<file path="src/rtl/cmutex_arb_pkg.sv">
// rtl/cmutex_arb_pkg.sv - shared types and helpers for the cmutex merge arbiter
//
// Purpose: FSM state encoding and a constant clog2 used to size the
// round-robin pointer and the timeout counter.
// Ports: none (package).

package cmutex_arb_pkg;

  typedef enum logic [1:0] {
    IDLE    = 2'd0,
    DRIVE   = 2'd1,
    BUSY    = 2'd2,
    RELEASE = 2'd3
  } state_t;

  // Smallest r with 2**r >= value; 0 for value <= 1.
  function automatic int clog2(input int value);
    int r;
    r = 0;
    for (int i = 0; i < 31; i++) begin
      if ((1 << i) < value) r = i + 1;
    end
    return r;
  endfunction

endpackage

</file>
<file path="src/rtl/cmutex_merge_arb_rr_pick.sv">
// rtl/cmutex_merge_arb_rr_pick.sv - combinational round-robin picker
//
// Purpose: selects the first set pending flag at or after ptr, wrapping
// modulo NUM_REQ.
// Ports:
//   pend  - per-requester pending flags
//   ptr   - round-robin start position (0..NUM_REQ-1)
//   pick  - one-hot selection, zero when nothing is pending
//   valid - at least one flag is pending

module rr_pick #(
  parameter int NUM_REQ = 4,
  parameter int PTR_W   = 2
) (
  input  logic [NUM_REQ-1:0] pend,
  input  logic [PTR_W-1:0]   ptr,
  output logic [NUM_REQ-1:0] pick,
  output logic               valid
);

  // One extra bit so ptr + offset can exceed NUM_REQ-1 before the wrap.
  logic [PTR_W:0] idx;

  always_comb begin
    pick  = '0;
    valid = 1'b0;
    idx   = '0;
    for (int i = 0; i < NUM_REQ; i++) begin
      idx = {1'b0, ptr} + (PTR_W + 1)'(i);
      if (idx >= (PTR_W + 1)'(NUM_REQ)) idx = idx - (PTR_W + 1)'(NUM_REQ);
      if (!valid && pend[idx[PTR_W-1:0]]) begin
        pick[idx[PTR_W-1:0]] = 1'b1;
        valid                = 1'b1;
      end
    end
  end

endmodule

</file>
<file path="src/rtl/cmutex_merge_arb.sv">
// rtl/cmutex_merge_arb.sv - round-robin arbiter onto one drive/free channel
//
// Purpose: captures each requester's payload at its drive pulse, grants the
// shared channel to one requester at a time in round-robin order, and
// returns a free pulse to that requester when the channel frees (or times out).
// Ports:
//   clk, rst     - clock, synchronous active-low reset
//   i_drive      - per-requester drive pulses
//   o_free       - per-requester free pulses
//   i_data       - flat payloads, requester k at [k*DATA_WIDTH +: DATA_WIDTH]
//   o_driveNext  - shared-channel drive pulse
//   i_freeNext   - shared-channel free pulse
//   o_data       - granted payload, zero when idle
//   o_grant      - one-hot grant, zero when idle
//   o_err        - protocol violation pulse
//   o_timeout    - sticky timeout flag

module cmutex_merge_arb
  import cmutex_arb_pkg::*;
#(
  parameter int NUM_REQ     = 4,
  parameter int DATA_WIDTH  = 128,
  parameter int TIMEOUT_CYC = 1024
) (
  input  logic                          clk,
  input  logic                          rst,
  input  logic [NUM_REQ-1:0]            i_drive,
  output logic [NUM_REQ-1:0]            o_free,
  input  logic [NUM_REQ*DATA_WIDTH-1:0] i_data,
  output logic                          o_driveNext,
  input  logic                          i_freeNext,
  output logic [DATA_WIDTH-1:0]         o_data,
  output logic [NUM_REQ-1:0]            o_grant,
  output logic                          o_err,
  output logic                          o_timeout
);

  localparam int PTR_W = clog2(NUM_REQ);
  localparam int CNT_W = (TIMEOUT_CYC > 1) ? clog2(TIMEOUT_CYC) : 1;
  localparam logic [CNT_W-1:0] CNT_LAST = CNT_W'((TIMEOUT_CYC > 0) ? TIMEOUT_CYC - 1 : 0);

  state_t                state;
  logic [NUM_REQ-1:0]    pend;
  logic [NUM_REQ-1:0]    pend_nxt;
  logic [NUM_REQ-1:0]    cap;
  logic [DATA_WIDTH-1:0] dreg [NUM_REQ];
  logic [PTR_W-1:0]      ptr;
  logic [PTR_W-1:0]      gidx;
  logic [PTR_W-1:0]      pick_idx;
  logic [CNT_W-1:0]      cnt;
  logic [NUM_REQ-1:0]    pick;
  logic                  pick_valid;
  logic                  drv_err;
  logic                  stray_free;

  rr_pick #(
    .NUM_REQ (NUM_REQ),
    .PTR_W   (PTR_W)
  ) u_rr_pick (
    .pend  (pend),
    .ptr   (ptr),
    .pick  (pick),
    .valid (pick_valid)
  );

  always_comb begin
    pick_idx = '0;
    for (int k = 0; k < NUM_REQ; k++) begin
      if (pick[k]) pick_idx = PTR_W'(k);
    end
  end

  // The granted flag is cleared first during RELEASE so a drive from the same
  // requester in that cycle is accepted and re-arms it.
  always_comb begin
    pend_nxt = pend;
    cap      = '0;
    drv_err  = 1'b0;
    if (state == RELEASE) pend_nxt[gidx] = 1'b0;
    for (int k = 0; k < NUM_REQ; k++) begin
      if (i_drive[k]) begin
        if (!pend_nxt[k]) begin
          pend_nxt[k] = 1'b1;
          cap[k]      = 1'b1;
        end else begin
          drv_err = 1'b1;
        end
      end
    end
  end

  assign stray_free = i_freeNext && ((state == IDLE) || (state == RELEASE));

  always_ff @(posedge clk) begin
    if (!rst) begin
      for (int k = 0; k < NUM_REQ; k++) dreg[k] <= '0;
    end else begin
      for (int k = 0; k < NUM_REQ; k++) begin
        if (cap[k]) dreg[k] <= i_data[k*DATA_WIDTH +: DATA_WIDTH];
      end
    end
  end

  always_ff @(posedge clk) begin
    if (!rst) begin
      state       <= IDLE;
      pend        <= '0;
      ptr         <= '0;
      gidx        <= '0;
      cnt         <= '0;
      o_free      <= '0;
      o_driveNext <= 1'b0;
      o_data      <= '0;
      o_grant     <= '0;
      o_err       <= 1'b0;
      o_timeout   <= 1'b0;
    end else begin
      pend        <= pend_nxt;
      o_driveNext <= 1'b0;
      o_free      <= '0;
      o_err       <= drv_err | stray_free;
      case (state)
        IDLE: begin
          if (pick_valid) begin
            state       <= DRIVE;
            o_driveNext <= 1'b1;
            o_grant     <= pick;
            gidx        <= pick_idx;
            o_data      <= dreg[pick_idx];
          end
        end
        DRIVE: begin
          if (i_freeNext) begin
            state  <= RELEASE;
            o_free <= o_grant;
          end else begin
            state <= BUSY;
          end
        end
        BUSY: begin
          if (i_freeNext) begin
            state  <= RELEASE;
            o_free <= o_grant;
          end else if ((TIMEOUT_CYC != 0) && (cnt == CNT_LAST)) begin
            state     <= RELEASE;
            o_free    <= o_grant;
            o_timeout <= 1'b1;
          end else begin
            cnt <= cnt + 1'b1;
          end
        end
        RELEASE: begin
          state   <= IDLE;
          cnt     <= '0;
          ptr     <= (gidx == PTR_W'(NUM_REQ - 1)) ? '0 : gidx + 1'b1;
          o_grant <= '0;
          o_data  <= '0;
        end
        default: state <= IDLE;
      endcase
    end
  end

endmodule

</file>
<file path="config.mk">
export PLATFORM = asap7
export DESIGN_NAME = cmutex_merge_arb
export DESIGN_NICKNAME = d
export VERILOG_FILES = /design/src/rtl/cmutex_arb_pkg.sv /design/src/rtl/cmutex_merge_arb_rr_pick.sv /design/src/rtl/cmutex_merge_arb.sv
export SDC_FILE = /design/constraint.sdc
export NUM_CORES = 1
export LEC_CHECK = 0
export BUFFER_PORTS_ARGS = -buffer_cell BUFx2_ASAP7_75t_R
export CAP_MARGIN = 10
export CORE_ASPECT_RATIO = 1.75
export CORE_MARGIN = 2
export CORE_UTILIZATION = 55
export CORNER = BC
export DETAILED_ROUTE_END_ITERATION = 10
export GPL_TIMING_DRIVEN = 0
export PLACE_DENSITY = 0.81
export SYNTH_ARGS = -nofsm -noshare
export SYNTH_HDL_FRONTEND = slang
export SYNTH_HIERARCHICAL = 1
export SYNTH_MINIMUM_KEEP_SIZE = 0
export SYNTH_SLANG_ARGS = --single-unit
export TNS_END_PERCENT = 20
</file>
<file path="constraint.sdc">
# times in ps, capacitances in fF
create_clock -name clk -period 480 [get_ports clk]
set_input_delay 24 -clock clk [delete_from_list [all_inputs] [get_ports clk]]
set_output_delay 24 -clock clk [all_outputs]
set_load 5 [all_outputs]
</file>
Word level (Yosys, flattened, before mapping)
Memory sizes are Yosys's and may differ from the RTL's. Cells that the tools add are included.

Logic and storage cells: 166. RAM bits: 512. Output and inout bits: 139. Bits in registers: 159. Memories kept: 1. Bits of input ports: 519.

Reductions and logical operators: 22. Bitwise logic cells: 11. Muxes and demuxes: 89. Eq/ne operators: 9. Magnitude comparators: 14. $add $sub $neg: 9.

Memories: dreg (words 4, bits a word 128, rd ports 1, clocked after memory_dff 0, write ports 4, line cmutex_merge_arb.sv:46) `logic [DATA_WIDTH-1:0] dreg [NUM_REQ];`.

Operator list (count): two-way mux 128 bit (5); case mux 128 bit (2 select lines) (1); two-way mux 1 bit (49); two-way mux 4 bit (9); two-way mux 10 bit (2); two-way mux 2 bit (10); case mux 10 bit (2 select lines) (1); case mux 4 bit (2 select lines) (2); less-than comparator 2 x 3 -> 1 bit, second input constant (5); bitwise OR 4 bit (3); adder 10 x 1 -> 10 bit, second input constant (1); demux 1 bit (select 2 bit) (5); == test 10 bit, second input constant (1); >= comparator 2 x 1 -> 1 bit, second input constant (5); >= comparator 3 bit, second input constant (3); logical AND 1 bit (9); binary-select mux 1 bit (select 2 bit) (4); case mux 2 bit (4 select lines) (1); AND reduction 2 bit (4); subtractor 2 x 1 -> 2 bit, second input constant (4); adder 2 x 2 -> 3 bit, second input constant (2); == test 2 bit, second input constant (3); inequality test 2 bit, second input constant (3); AND reduction 3 bit (2); 13 further kinds (20).

Logic depth before layout (Yosys ltp)
Gate-level depths: netlist of the first run. An unclocked memory read counts as a cell.

Word-level depth: 20. Gate-level depth with buffers: 11. Depth with buffers taken out: 8.

Hierarchy
Netlist of the first run, hierarchy kept.

By module, submodules not included: cmutex_merge_arb (cells each 3346, sequential area each 195.664 um2, times used 1, area an instance 443.217 um2); rr_pick (cells each 23, sequential area each 0.000 um2, times used 1, area an instance 2.260 um2).

Least setup slack after synthesis of the first run
No wires, ideal clock.

Path type: reg-to-reg. From: register pend[0]. To: register o_data[10]. Arrival time: 247.8 ps. Setup time: 9.3 ps. Cell stages (with the launch flop): 12. Clock period less this slack: 257.1 ps. Setup slack: 222.9 ps. Buffers on the path: 3. Data required time: 470.7 ps. Cell sequence: DFFHQNx1 INVx1 BUFx6f INVx3 AO21x1 AO32x1 INVx1 AO21x1 BUFx2 BUFx2 AOI211x1 AO221x1.

Elaborated cells between the ends (all ways): 33. Classes of those cells: eq/ne: 1; mux: 21; bitwise: 3; reduce/logical: 7; memory: 1.

RTL lines: from (decl) (line cmutex_merge_arb.sv:43) `logic [NUM_REQ-1:0] pend;`; from (signal assigned) (line cmutex_merge_arb.sv:118) `pend <= pend_nxt;`; binary-select mux 1 bit (select 2 bit) (line cmutex_merge_arb_rr_pick.sv:31) `if (!valid && pend[idx[PTR_W-1:0]]) begin`; two-way mux 1 bit (implied by the code) (line cmutex_merge_arb_rr_pick.sv:31); two-way mux 1 bit (line cmutex_merge_arb_rr_pick.sv:31); logical NOT 1 bit (line cmutex_merge_arb_rr_pick.sv:31); logical AND 1 bit (line cmutex_merge_arb_rr_pick.sv:31); two-way mux 1 bit (line cmutex_merge_arb_rr_pick.sv:31); logical NOT 1 bit (line cmutex_merge_arb_rr_pick.sv:31); logical AND 1 bit (line cmutex_merge_arb_rr_pick.sv:31); two-way mux 1 bit (line cmutex_merge_arb_rr_pick.sv:31); logical NOT 1 bit (line cmutex_merge_arb_rr_pick.sv:31); logical AND 1 bit (line cmutex_merge_arb_rr_pick.sv:31); two-way mux 4 bit * (line cmutex_merge_arb_rr_pick.sv:31); net pick[2] (line cmutex_merge_arb.sv:51) `logic [NUM_REQ-1:0] pick;`; two-way mux 2 bit * (2 in series) (line cmutex_merge_arb.sv:69) `if (pick[k]) pick_idx = PTR_W'(k);`; memory read (4 x 128 bit) *; two-way mux 128 bit * (line cmutex_merge_arb.sv:124) `if (pick_valid) begin`; case mux 128 bit (2 select lines) * (line cmutex_merge_arb.sv:122) `case (state)`; to (signal assigned) (line cmutex_merge_arb.sv:129) `o_data <= dreg[pick_idx];`; to (decl) (line cmutex_merge_arb.sv:32) `output logic [DATA_WIDTH-1:0] o_data,`.

The timed path passes the listed nets; every way through them passes the cells marked *. The select of a mux whose other input is x is not followed. A chain may end at the register's enable or synchronous reset.

Worst setup path after layout of the first run
From: register pend[0]. To: register o_data[85].

The elaborated chain is that of the path after synthesis.

==> results of run 1 <==
-- through the flow --
step	util	instance area, um2	setup slack (ps)
after floorplan	-	445	223
after global placement	0.628	501	157
after detailed placement	0.628	501	157
after CTS	0.726	580	159
after global routing	0.787	629	143
final	0.787	629	134
-- synthesized netlist by cell type (4+ instances only) --
cell      instances  share of area
BUFx3            31         0.0061
OA211x2         715           0.19
BUFx6f           22         0.0072
OA21x2            9         0.0021
AOI22x1          16         0.0052
AOI211x1         97          0.038
OR3x1            39         0.0077
AOI221x1         15         0.0069
DFFHQNx1        671           0.44
AO221x1         108          0.035
BUFx2           305          0.050
OR4x1             5         0.0011
NAND2x1         174          0.034
AND3x1           10         0.0020
OR2x2             6         0.0012
INVx1           554          0.054
NOR2x1           14         0.0027
AOI21x1           5         0.0013
AND2x2           35         0.0069
NAND3x1           4         0.0014
AO21x1          479          0.094
AO32x1           28         0.0073
OAI21x1           5         0.0013
-- tightest hold or removal path: cells and delay by family --
| family | cells | cell delay (ps) |
|---|---|---|
| AO/OA/AOI/OAI | 1 | 21 |
| buffers and inverters | 4 | 48 |
-- worst paths after layout --
path,to,slack [ps],cells past startpoint
hold / removal,dreg[3][31],2,5
setup / recovery,o_data[85],134,11
setup reg to reg,o_data[85],134,11
hold reg to reg,o_free[0],31,1
-- repair_timing --
| item | CTS | global route |
|---|---|---|
| hold endpoints to repair | 528 | 239 |
| resized for setup | 0 | 0 |
| hold buffers | 873 | 675 |
-- per-layer routing --
metal | vias to the layer above | global-route usage
M1 | 16400 | -
M2 | 24400 | 0.359
M3 | 6336 | 0.374
M4 | 1030 | 0.0801
M5 | 29 | 0.0598
M6 | 8 | 0.00116
M7 | - | 0.00303
-- state kept, by name (all words and copies together) (netlist names) --
| signal | count |
|---|---|
| dreg | 512 |
| o_grant | 4 |
| state | 2 |
| pend | 4 |
| o_timeout | 1 |
| cnt | 10 |
| ptr | 2 |
| o_driveNext | 1 |
| o_data | 128 |
| o_err | 1 |
| gidx | 2 |
| o_free | 4 |
-- final cells by class --
type                       count  area (um2)
multi-input combinational   1783         197
buffer                       359        28.3
clock inverter                 4       0.875
sequential                   671         196
timing repair buffer        2205         161
tap                          276        8.05
fill                        2835         170
inverter                     556        24.4
clock buffer                  54        13.9
-- power groups by stage --
stage	clock (uW)	combinational (uW)	sequential, uW
finish	1600	1820	2480
floorplan	0	1060	2520
CTS	1570	1590	2470
detailed placement	0	1400	2540
global route	1630	1840	2480
global placement	0	1390	2540
-- logic make-up after synthesis --
kind of cell	Yosys count
AO/OA/AOI/OAI	1485
AND/OR/NAND/NOR	295
buffers and inverters	915
flip-flops	671
XOR/XNOR	3
==> results.toml, run 1 <==
[die]
dieArea_um2 = 1060
dieHeight_um = 41.6
die_x_um = 25.5
rows = 138
ioPinCount = 658
coreArea_um2 = 799
initial_utilization = 0.558

[synth]
ys_types = 41
syn_nets = 3888
syn_inst = 3369
synth_fa_ha_area_frac = 0
ys.flop_type = "DFFHQNx1"
async_reset_ff_frac = 0
syn_area_um2 = 445
yosys_warnings = 33
synth_comb_area_leader = "compound AO/OA/AOI/OAI gates"
synth-xor-area-share = 0.00108
syn_avg_cell_area_um2 = 0.132
synth_seq_cells = 671
synth-compound-area-share = 0.382
synth_simple_gate_area_frac = 0.0595
ys_seq_area_frac = 0.439

[power]
combinationalPowerShare = 0.308
peakVddDrop_v = 0.00825
leakagePower_uw = 0.371
power-per-cell-area_nw_per_um2 = 9360
p_seq_frac = 0.420
power_uw = 5890
p_int_uw = 4090
p_switching_uw = 1800
clockPowerShare = 0.271
swShare = 0.306

[detailed_routing]
drt-total-wl_um = 19200
drtIter0Drc = 1528
dr.pass1.iters = 6
via_count = 48200
routedWlPerCell_um = 3.25
antenna_left = 0
drt-m2-wl_um = 4910
wl_m3_um = 9290
drc = 0
dr_wl_m4_um = 3570
viasPerCell = 8.17
highest_layer = "M7"

[worst_setup_path]
path_buf_inv = 6
path_max_fanout = 10
crit_family = "buffers and inverters"
critical_path_arrival_ps = 413
crit_start = "pend[0]"
crit_type = "flop to flop"
required_ps = 548
cp_cell_sequence = "INVx1 -> BUFx6f -> INVx3 -> AO21x1 -> AO32x1 -> INVx1 -> AO21x1 -> BUFx2 -> BUFx2 -> AOI221x1 -> AO221x1"
cp-end-kind = "flop"
slowest_delay_ps = 43
crit_path_top_delay_cell = "BUFx2"
timing.rr.start = "pend[0]"
setup.worst_path.start_class = "flop"

[sta]
holdWs_ps = 1.94
grt_setup_unrepaired = "no"
max_freq_ghz = 2.89
finalSetupTns_ps = 0
maxSlewHeadroom = 0.740
finalClockSkew_ps = 9.61
worstMarginPinSlew_ps = 83.2
post-route-period-util = 0.720
setup_viol = 0
layout_min_cycle_time_ps = 346
slew_violations = 0
hold_viol_final = 0

[global_routing]
grt_pass1_wl_um = 23500
grt-ovfl-total = 0
first_global_vias = 38000
grtUsageTotal = 0.179
grt_max_degree = 28

[cts]
root_buffer = "BUFx8"
cts-buffers-inserted = 34
postCtsSetupRepairBufs = 0
tritoncts = "built"
cts_max_path_buffers = 3
clk_latency_ps = 76
clkTransAtPathRegs_ps = 25
h-tree-depth = 2
clkSinkCount = 671

[worst_hold_path]
hold_start = "i_data[415]"
worstHoldPathType = "input port to flop"

[layout]
final_common_cell = "BUFx2"
layout_common_cells = "2516 x BUFx2, 715 x OA211x2, 671 x DFFHQNx1"
diodes = 0
fin_cells = 5908
area_growth_pct = 41.2
drive_gt1_frac = 0.604
nets = 6129

[outcome]
status = "complete, no violations"

[place]
dp_cells = 4302
dp_hpwl_um = 11900
place.gp.congestion = 0.611
io_buffer_count = 657

[job]
drv_cap = 0
(Power assumes the default switching activity.)
==> run 2: changes to the inputs <==
Clock period 480 ps to 348 ps, I/O delays scaled along.
==> run 2 against run 1 <==
Effect of this change:
- the flow now finishes with violations (hold timing)
- clock skew down 1.0 ps
- via count up 7.6%
- combinational power up 45%
- flip-flop and latch count unchanged
- register-to-register slack worse by 130 ps
- global-route usage unchanged
- setup slack worse by 130 ps
- non-clock buffer count up 372
- wire length up 11%
- critical endpoint is now o_data[88]
- largest power group unchanged
==> results.toml, run 2 (synthesis results as in run 1) <==
[power]
p_int_uw = 5710
p_seq_frac = 0.413
combinationalPowerShare = 0.319
clockPowerShare = 0.268
power-per-cell-area_nw_per_um2 = 12600
peakVddDrop_v = 0.0107
p_switching_uw = 2580
swShare = 0.311
leakagePower_uw = 0.387

[cts]
postCtsSetupRepairBufs = 0
h-tree-depth = 2
tritoncts = "built"
cts_resized = 0
clk_latency_ps = 76
cts-buffers-inserted = 34
clkSinkCount = 671
root_buffer = "BUFx8"
cts_max_path_buffers = 3
clkTransAtPathRegs_ps = 22

[place]
place.gp.congestion = 0.611
dp_hpwl_um = 11900
io_buffer_count = 657

[layout]
final-seq-area_um2 = 196
fill_cells = 2427
largestRegisters = "dreg: 512 flops, o_data: 128 flops, cnt: 10 flops"
largest_reg_flops = 512
multiInputGateArea_um2 = 197
nets = 6501
layout_common_cells = "2888 x BUFx2, 715 x OA211x2, 671 x DFFHQNx1"
diodes = 0
drive_gt1_frac = 0.628
regMostFlops = "dreg"
area_growth_pct = 47.3
final_common_cell = "BUFx2"

[die]
initial_utilization = 0.558
die_x_um = 25.5
rows = 138
ioPinCount = 658
dieHeight_um = 41.6
dieArea_um2 = 1060
coreArea_um2 = 799

[worst_hold_path]
worstHoldPathType = "input port to flop"
hold_start = "i_data[434]"

[detailed_routing]
via_count = 51900
drc = 0
drt-total-wl_um = 21300
dr.pass1.iters = 5
drtIter0Drc = 1731
antenna_left = 0
routedWlPerCell_um = 3.39
viasPerCell = 8.27

[sta]
maxSlewHeadroom = 0.747
post-route-period-util = 0.997
worstMarginPinSlew_ps = 81.1
grt_setup_unrepaired = "no"
max_freq_ghz = 2.88
holdWs_ps = -3.07
setup_viol = 0
finalClockSkew_ps = 8.59
layout_min_cycle_time_ps = 347
slew_violations = 0
hold_viol_final = 5
finalSetupTns_ps = 0

[worst_setup_path]
crit_family = "buffers and inverters"
crit_type = "flop to flop"
timing.rr.start = "pend[2]"
critical_path_arrival_ps = 415
crit_path_frequent_cell = "BUFx2"
cp_cell_sequence = "INVx1 -> OR2x2 -> NAND2x1 -> OA211x2 -> INVx1 -> BUFx2 -> BUFx2 -> BUFx2 -> AOI221x1 -> AO221x1"
cp-end-kind = "flop"
required_ps = 416
crit_start = "pend[2]"
crit_path_top_delay_cell = "BUFx2"
slowest_delay_ps = 43
path_buf_inv = 5
path_max_fanout = 10
setup.worst_path.start_class = "flop"

[global_routing]
grtUsageTotal = 0.179
first_global_vias = 38000
grt_pass1_wl_um = 23500
grt_max_degree = 28
grt-ovfl-total = 0

[outcome]
violations = "hold timing"
status = "complete, but fails checks"

[job]
drv_cap = 0
## run 2: changes by cell type in the layout (fill, tap and decap cells not counted)
cell	previous run	this run
BUFx2	2516	2888
## run 2: final cells by class
cell class                      instances  area share
Inverter                              556      0.0371
Clock buffer                           54      0.0212
Tap cell                              276      0.0123
Clock inverter                          4     0.00133
Timing Repair Buffer                 2577       0.286
Buffer                                359      0.0431
Multi-Input combinational cell       1783       0.301
Sequential cell                       671       0.298
## run 2: worst paths after layout
path,endpoint,slack [ps],depth (start not counted)
setup / recovery,o_data[88],1,10
hold reg to reg,o_free[0],33,1
hold / removal,dreg[3][50],-3,5
setup reg to reg,o_data[88],1,10
## run 2: worst register-to-register path, delay by kind of cell (launching register included)
kind	cells	stage delay, ps
DFF	1	36
AOI/OAI and AO/OA	3	99
buffers and inverters	5	171
and+or+nand+nor	2	35
## run 2: power by group through the flow
stage | registers, uW | logic, uW | clock network, uW
after floorplan | 3480 | 1460 | 0
after global placement | 3500 | 1920 | 0
after detailed placement | 3500 | 1930 | 0
after CTS | 3410 | 2190 | 2160
after global routing | 3430 | 2670 | 2250
final | 3420 | 2640 | 2220
## run 2: layer usage
layer	up-vias	wire, um	GRT usage
M1	17100	-	-
M3	7534	9930	0.374
M2	25700	5090	0.359
M6	23	51	0.00116
M7	-	85	0.00303
M5	77	2020	0.0598
M4	1494	4140	0.0801
## run 2: repair_timing
action                                 4_1_cts  5_1_grt
setup endpoints to repair                    0        0
hold buffers                               873     1047
endpoints found under the hold margin      538      532
## run 2: metrics by stage
stage,utilization,total power [uW],worst slack [ps],instance area [um2],std cells
CTS,0.726,7760,26.5,580,5233
global route,0.821,8340,2.11,656,6280
floorplan,-,4940,90.9,445,3369
global placement,0.628,5420,25.0,501,4302
finish,0.821,8290,1.16,656,6280
detailed placement,0.628,5430,25.1,501,4302
==> run 3: changes to the inputs <==
Settings changed: RECOVER_POWER set to 50.
==> run 3 against run 2 <==
Effect of this change:
- the run still ends with hold timing unresolved
- total power is 0.12% lower
- die area stayed put
- register-to-register slack hardly changed
- global-route usage stayed put
- final cell count stayed put
- first-iteration DRC count is 3.4% higher
- via count is 0.35% higher
- setup slack better by 0.72 ps
- sequential power hardly changed
- non-clock buffer count stayed put
- critical path type unchanged
- critical endpoint unchanged
- largest cell class unchanged
- highest routed layer unchanged
==> results.toml, run 3 (synthesis results as in run 1) <==
[sta]
post-route-period-util = 0.995
finalSetupTns_ps = 0
hold_viol_final = 6
grt_setup_unrepaired = "no"
finalClockSkew_ps = 8.36
setup_ws_ps = 1.88
worstMarginPinSlew_ps = 81.8
setup_viol = 0
slew_violations = 0
holdWs_ps = -2.63
layout_min_cycle_time_ps = 346
maxSlewHeadroom = 0.744
max_freq_ghz = 2.89

[layout]
largestRegisters = "dreg: 512 flops, o_data: 128 flops, cnt: 10 flops"
layout_common_cells = "2901 x BUFx2, 715 x OA211x2, 671 x DFFHQNx1"
final_common_cell = "BUFx2"
fill_cells = 2443
regMostFlops = "dreg"
drive_gt1_frac = 0.628
largest_reg_flops = 512
diodes = 0
nets = 6501
area_growth_pct = 47.2

[cts]
tritoncts = "built"
cts-buffers-inserted = 34
root_buffer = "BUFx8"
h-tree-depth = 2
clkSinkCount = 671
clkTransAtPathRegs_ps = 20
cts_resized = 0
cts_max_path_buffers = 3
cts_hold_buffers = 873
clk_latency_ps = 77
postCtsSetupRepairBufs = 0

[detailed_routing]
dr_wl_m4_um = 4140
viasPerCell = 8.30
drt-total-wl_um = 21300
antenna_left = 0
routedWlPerCell_um = 3.39
drc = 0
drtIter0Drc = 1789
wl_m3_um = 9930
via_count = 52100
dr.pass1.iters = 5
drt-m2-wl_um = 5080

[global_routing]
grt_busiest_layer = "M3"
m2_usage = 0.359
grt_util_m4 = 0.0801
use_m3 = 0.374
grtUsageTotal = 0.179
first_global_vias = 38000
grt_pass1_wl_um = 23500
grt_max_degree = 28
grt-ovfl-total = 0

[worst_hold_path]
worstHoldPathType = "input port to flop"
hold_depth = 5

[power]
p_int_uw = 5710
p_seq_frac = 0.413
combinationalPowerShare = 0.319
p_switching_uw = 2580
peakVddDrop_v = 0.0107
swShare = 0.311
power_uw = 8280
power-per-cell-area_nw_per_um2 = 12600
leakagePower_uw = 0.386
clockPowerShare = 0.268

[worst_setup_path]
r2r_cells = 10
crit_family = "buffers and inverters"
cp_cell_sequence = "INVx1 -> OR2x2 -> NAND2x1 -> OA211x2 -> INVx1 -> BUFx2 -> BUFx2 -> BUFx2 -> AOI221x1 -> AO221x1"
slowest_delay_ps = 43
cp-end-kind = "flop"
timing.rr.start = "pend[2]"
path_max_fanout = 10
crit_start = "pend[2]"
reg2reg_slack_ps = 2
setup.worst_path.start_class = "flop"
crit_path_frequent_cell = "BUFx2"
crit_path_top_delay_cell = "BUFx2"
path_buf_inv = 5
endpoint = "o_data[88]"
reg2reg_to = "o_data[88]"
required_ps = 416
cp.depth = 10
critical_path_arrival_ps = 414
crit_type = "flop to flop"

[die]
ioPinCount = 658
coreArea_um2 = 799
dieArea_um2 = 1060
initial_utilization = 0.558
dieHeight_um = 41.6
rows = 138
die_x_um = 25.5

[place]
dp_hpwl_um = 11900
place.gp.congestion = 0.611
io_buffer_count = 657
place_ws_ps = 25.1

[outcome]
violations = "hold timing"
status = "complete, but fails checks"

[job]
drv_cap = 0
[run 3: final cells by class]
| cell class | instances | area [um2] | share of cell area |
|---|---|---|---|
| Timing Repair Buffer | 2577 | 188 | 0.287 |
| Clock inverter | 4 | 0.875 | 0.00133 |
| Clock buffer | 54 | 13.9 | 0.0212 |
| Multi-Input combinational cell | 1783 | 197 | 0.301 |
| Inverter | 556 | 24.4 | 0.0372 |
| Tap cell | 276 | 8.05 | 0.0123 |
| Buffer | 359 | 27.7 | 0.0423 |
| Sequential cell | 671 | 196 | 0.298 |
[run 3: routing by layer]
metal,up-vias,share of wire
M7,-,0.0039
M6,21,0.0022
M5,91,0.095
M4,1520,0.19
M3,7637,0.47
M2,25700,0.24
M1,17100,-
[run 3: worst min-delay path by stage]
stage | from | to | slack, ps
CTS | i_data[445] | dreg[3][61] | -40
global route | i_data[298] | dreg[2][42] | -4
global placement | o_grant[1] | o_free[1] | 36
finish | i_data[434] | dreg[3][50] | -3
detailed placement | o_grant[0] | o_free[0] | 37
floorplan | i_drive[3] | pend[3] | 23
[run 3: worst register-to-register path, stage delays in order (launching register included)]
cell and delay, ps:
DFFHQNx1 36, INVx1 27, OR2x2 29, NAND2x1 7
OA211x2 33, INVx1 15, BUFx2 37, BUFx2 48
BUFx2 45, AOI221x1 31, AO221x1 34
[run 3: metrics by stage]
step                      hold slack, ps   util  std cells  area (um2)
after floorplan                     23.0      -       3369         445
after global placement              36.5  0.628       4302         501
after detailed placement            37.0  0.628       4302         501
after CTS                          -40.5  0.726       5233         580
after global routing               -4.14  0.821       6280         656
final                              -2.63  0.821       6280         656
[run 3: power groups by stage]
stage | clock network [uW] | logic, uW | registers (uW)
global placement | 0 | 1920 | 3500
floorplan | 0 | 1460 | 3480
finish | 2220 | 2640 | 3420
detailed placement | 0 | 1930 | 3500
global route | 2250 | 2660 | 3430
CTS | 2160 | 2190 | 3410
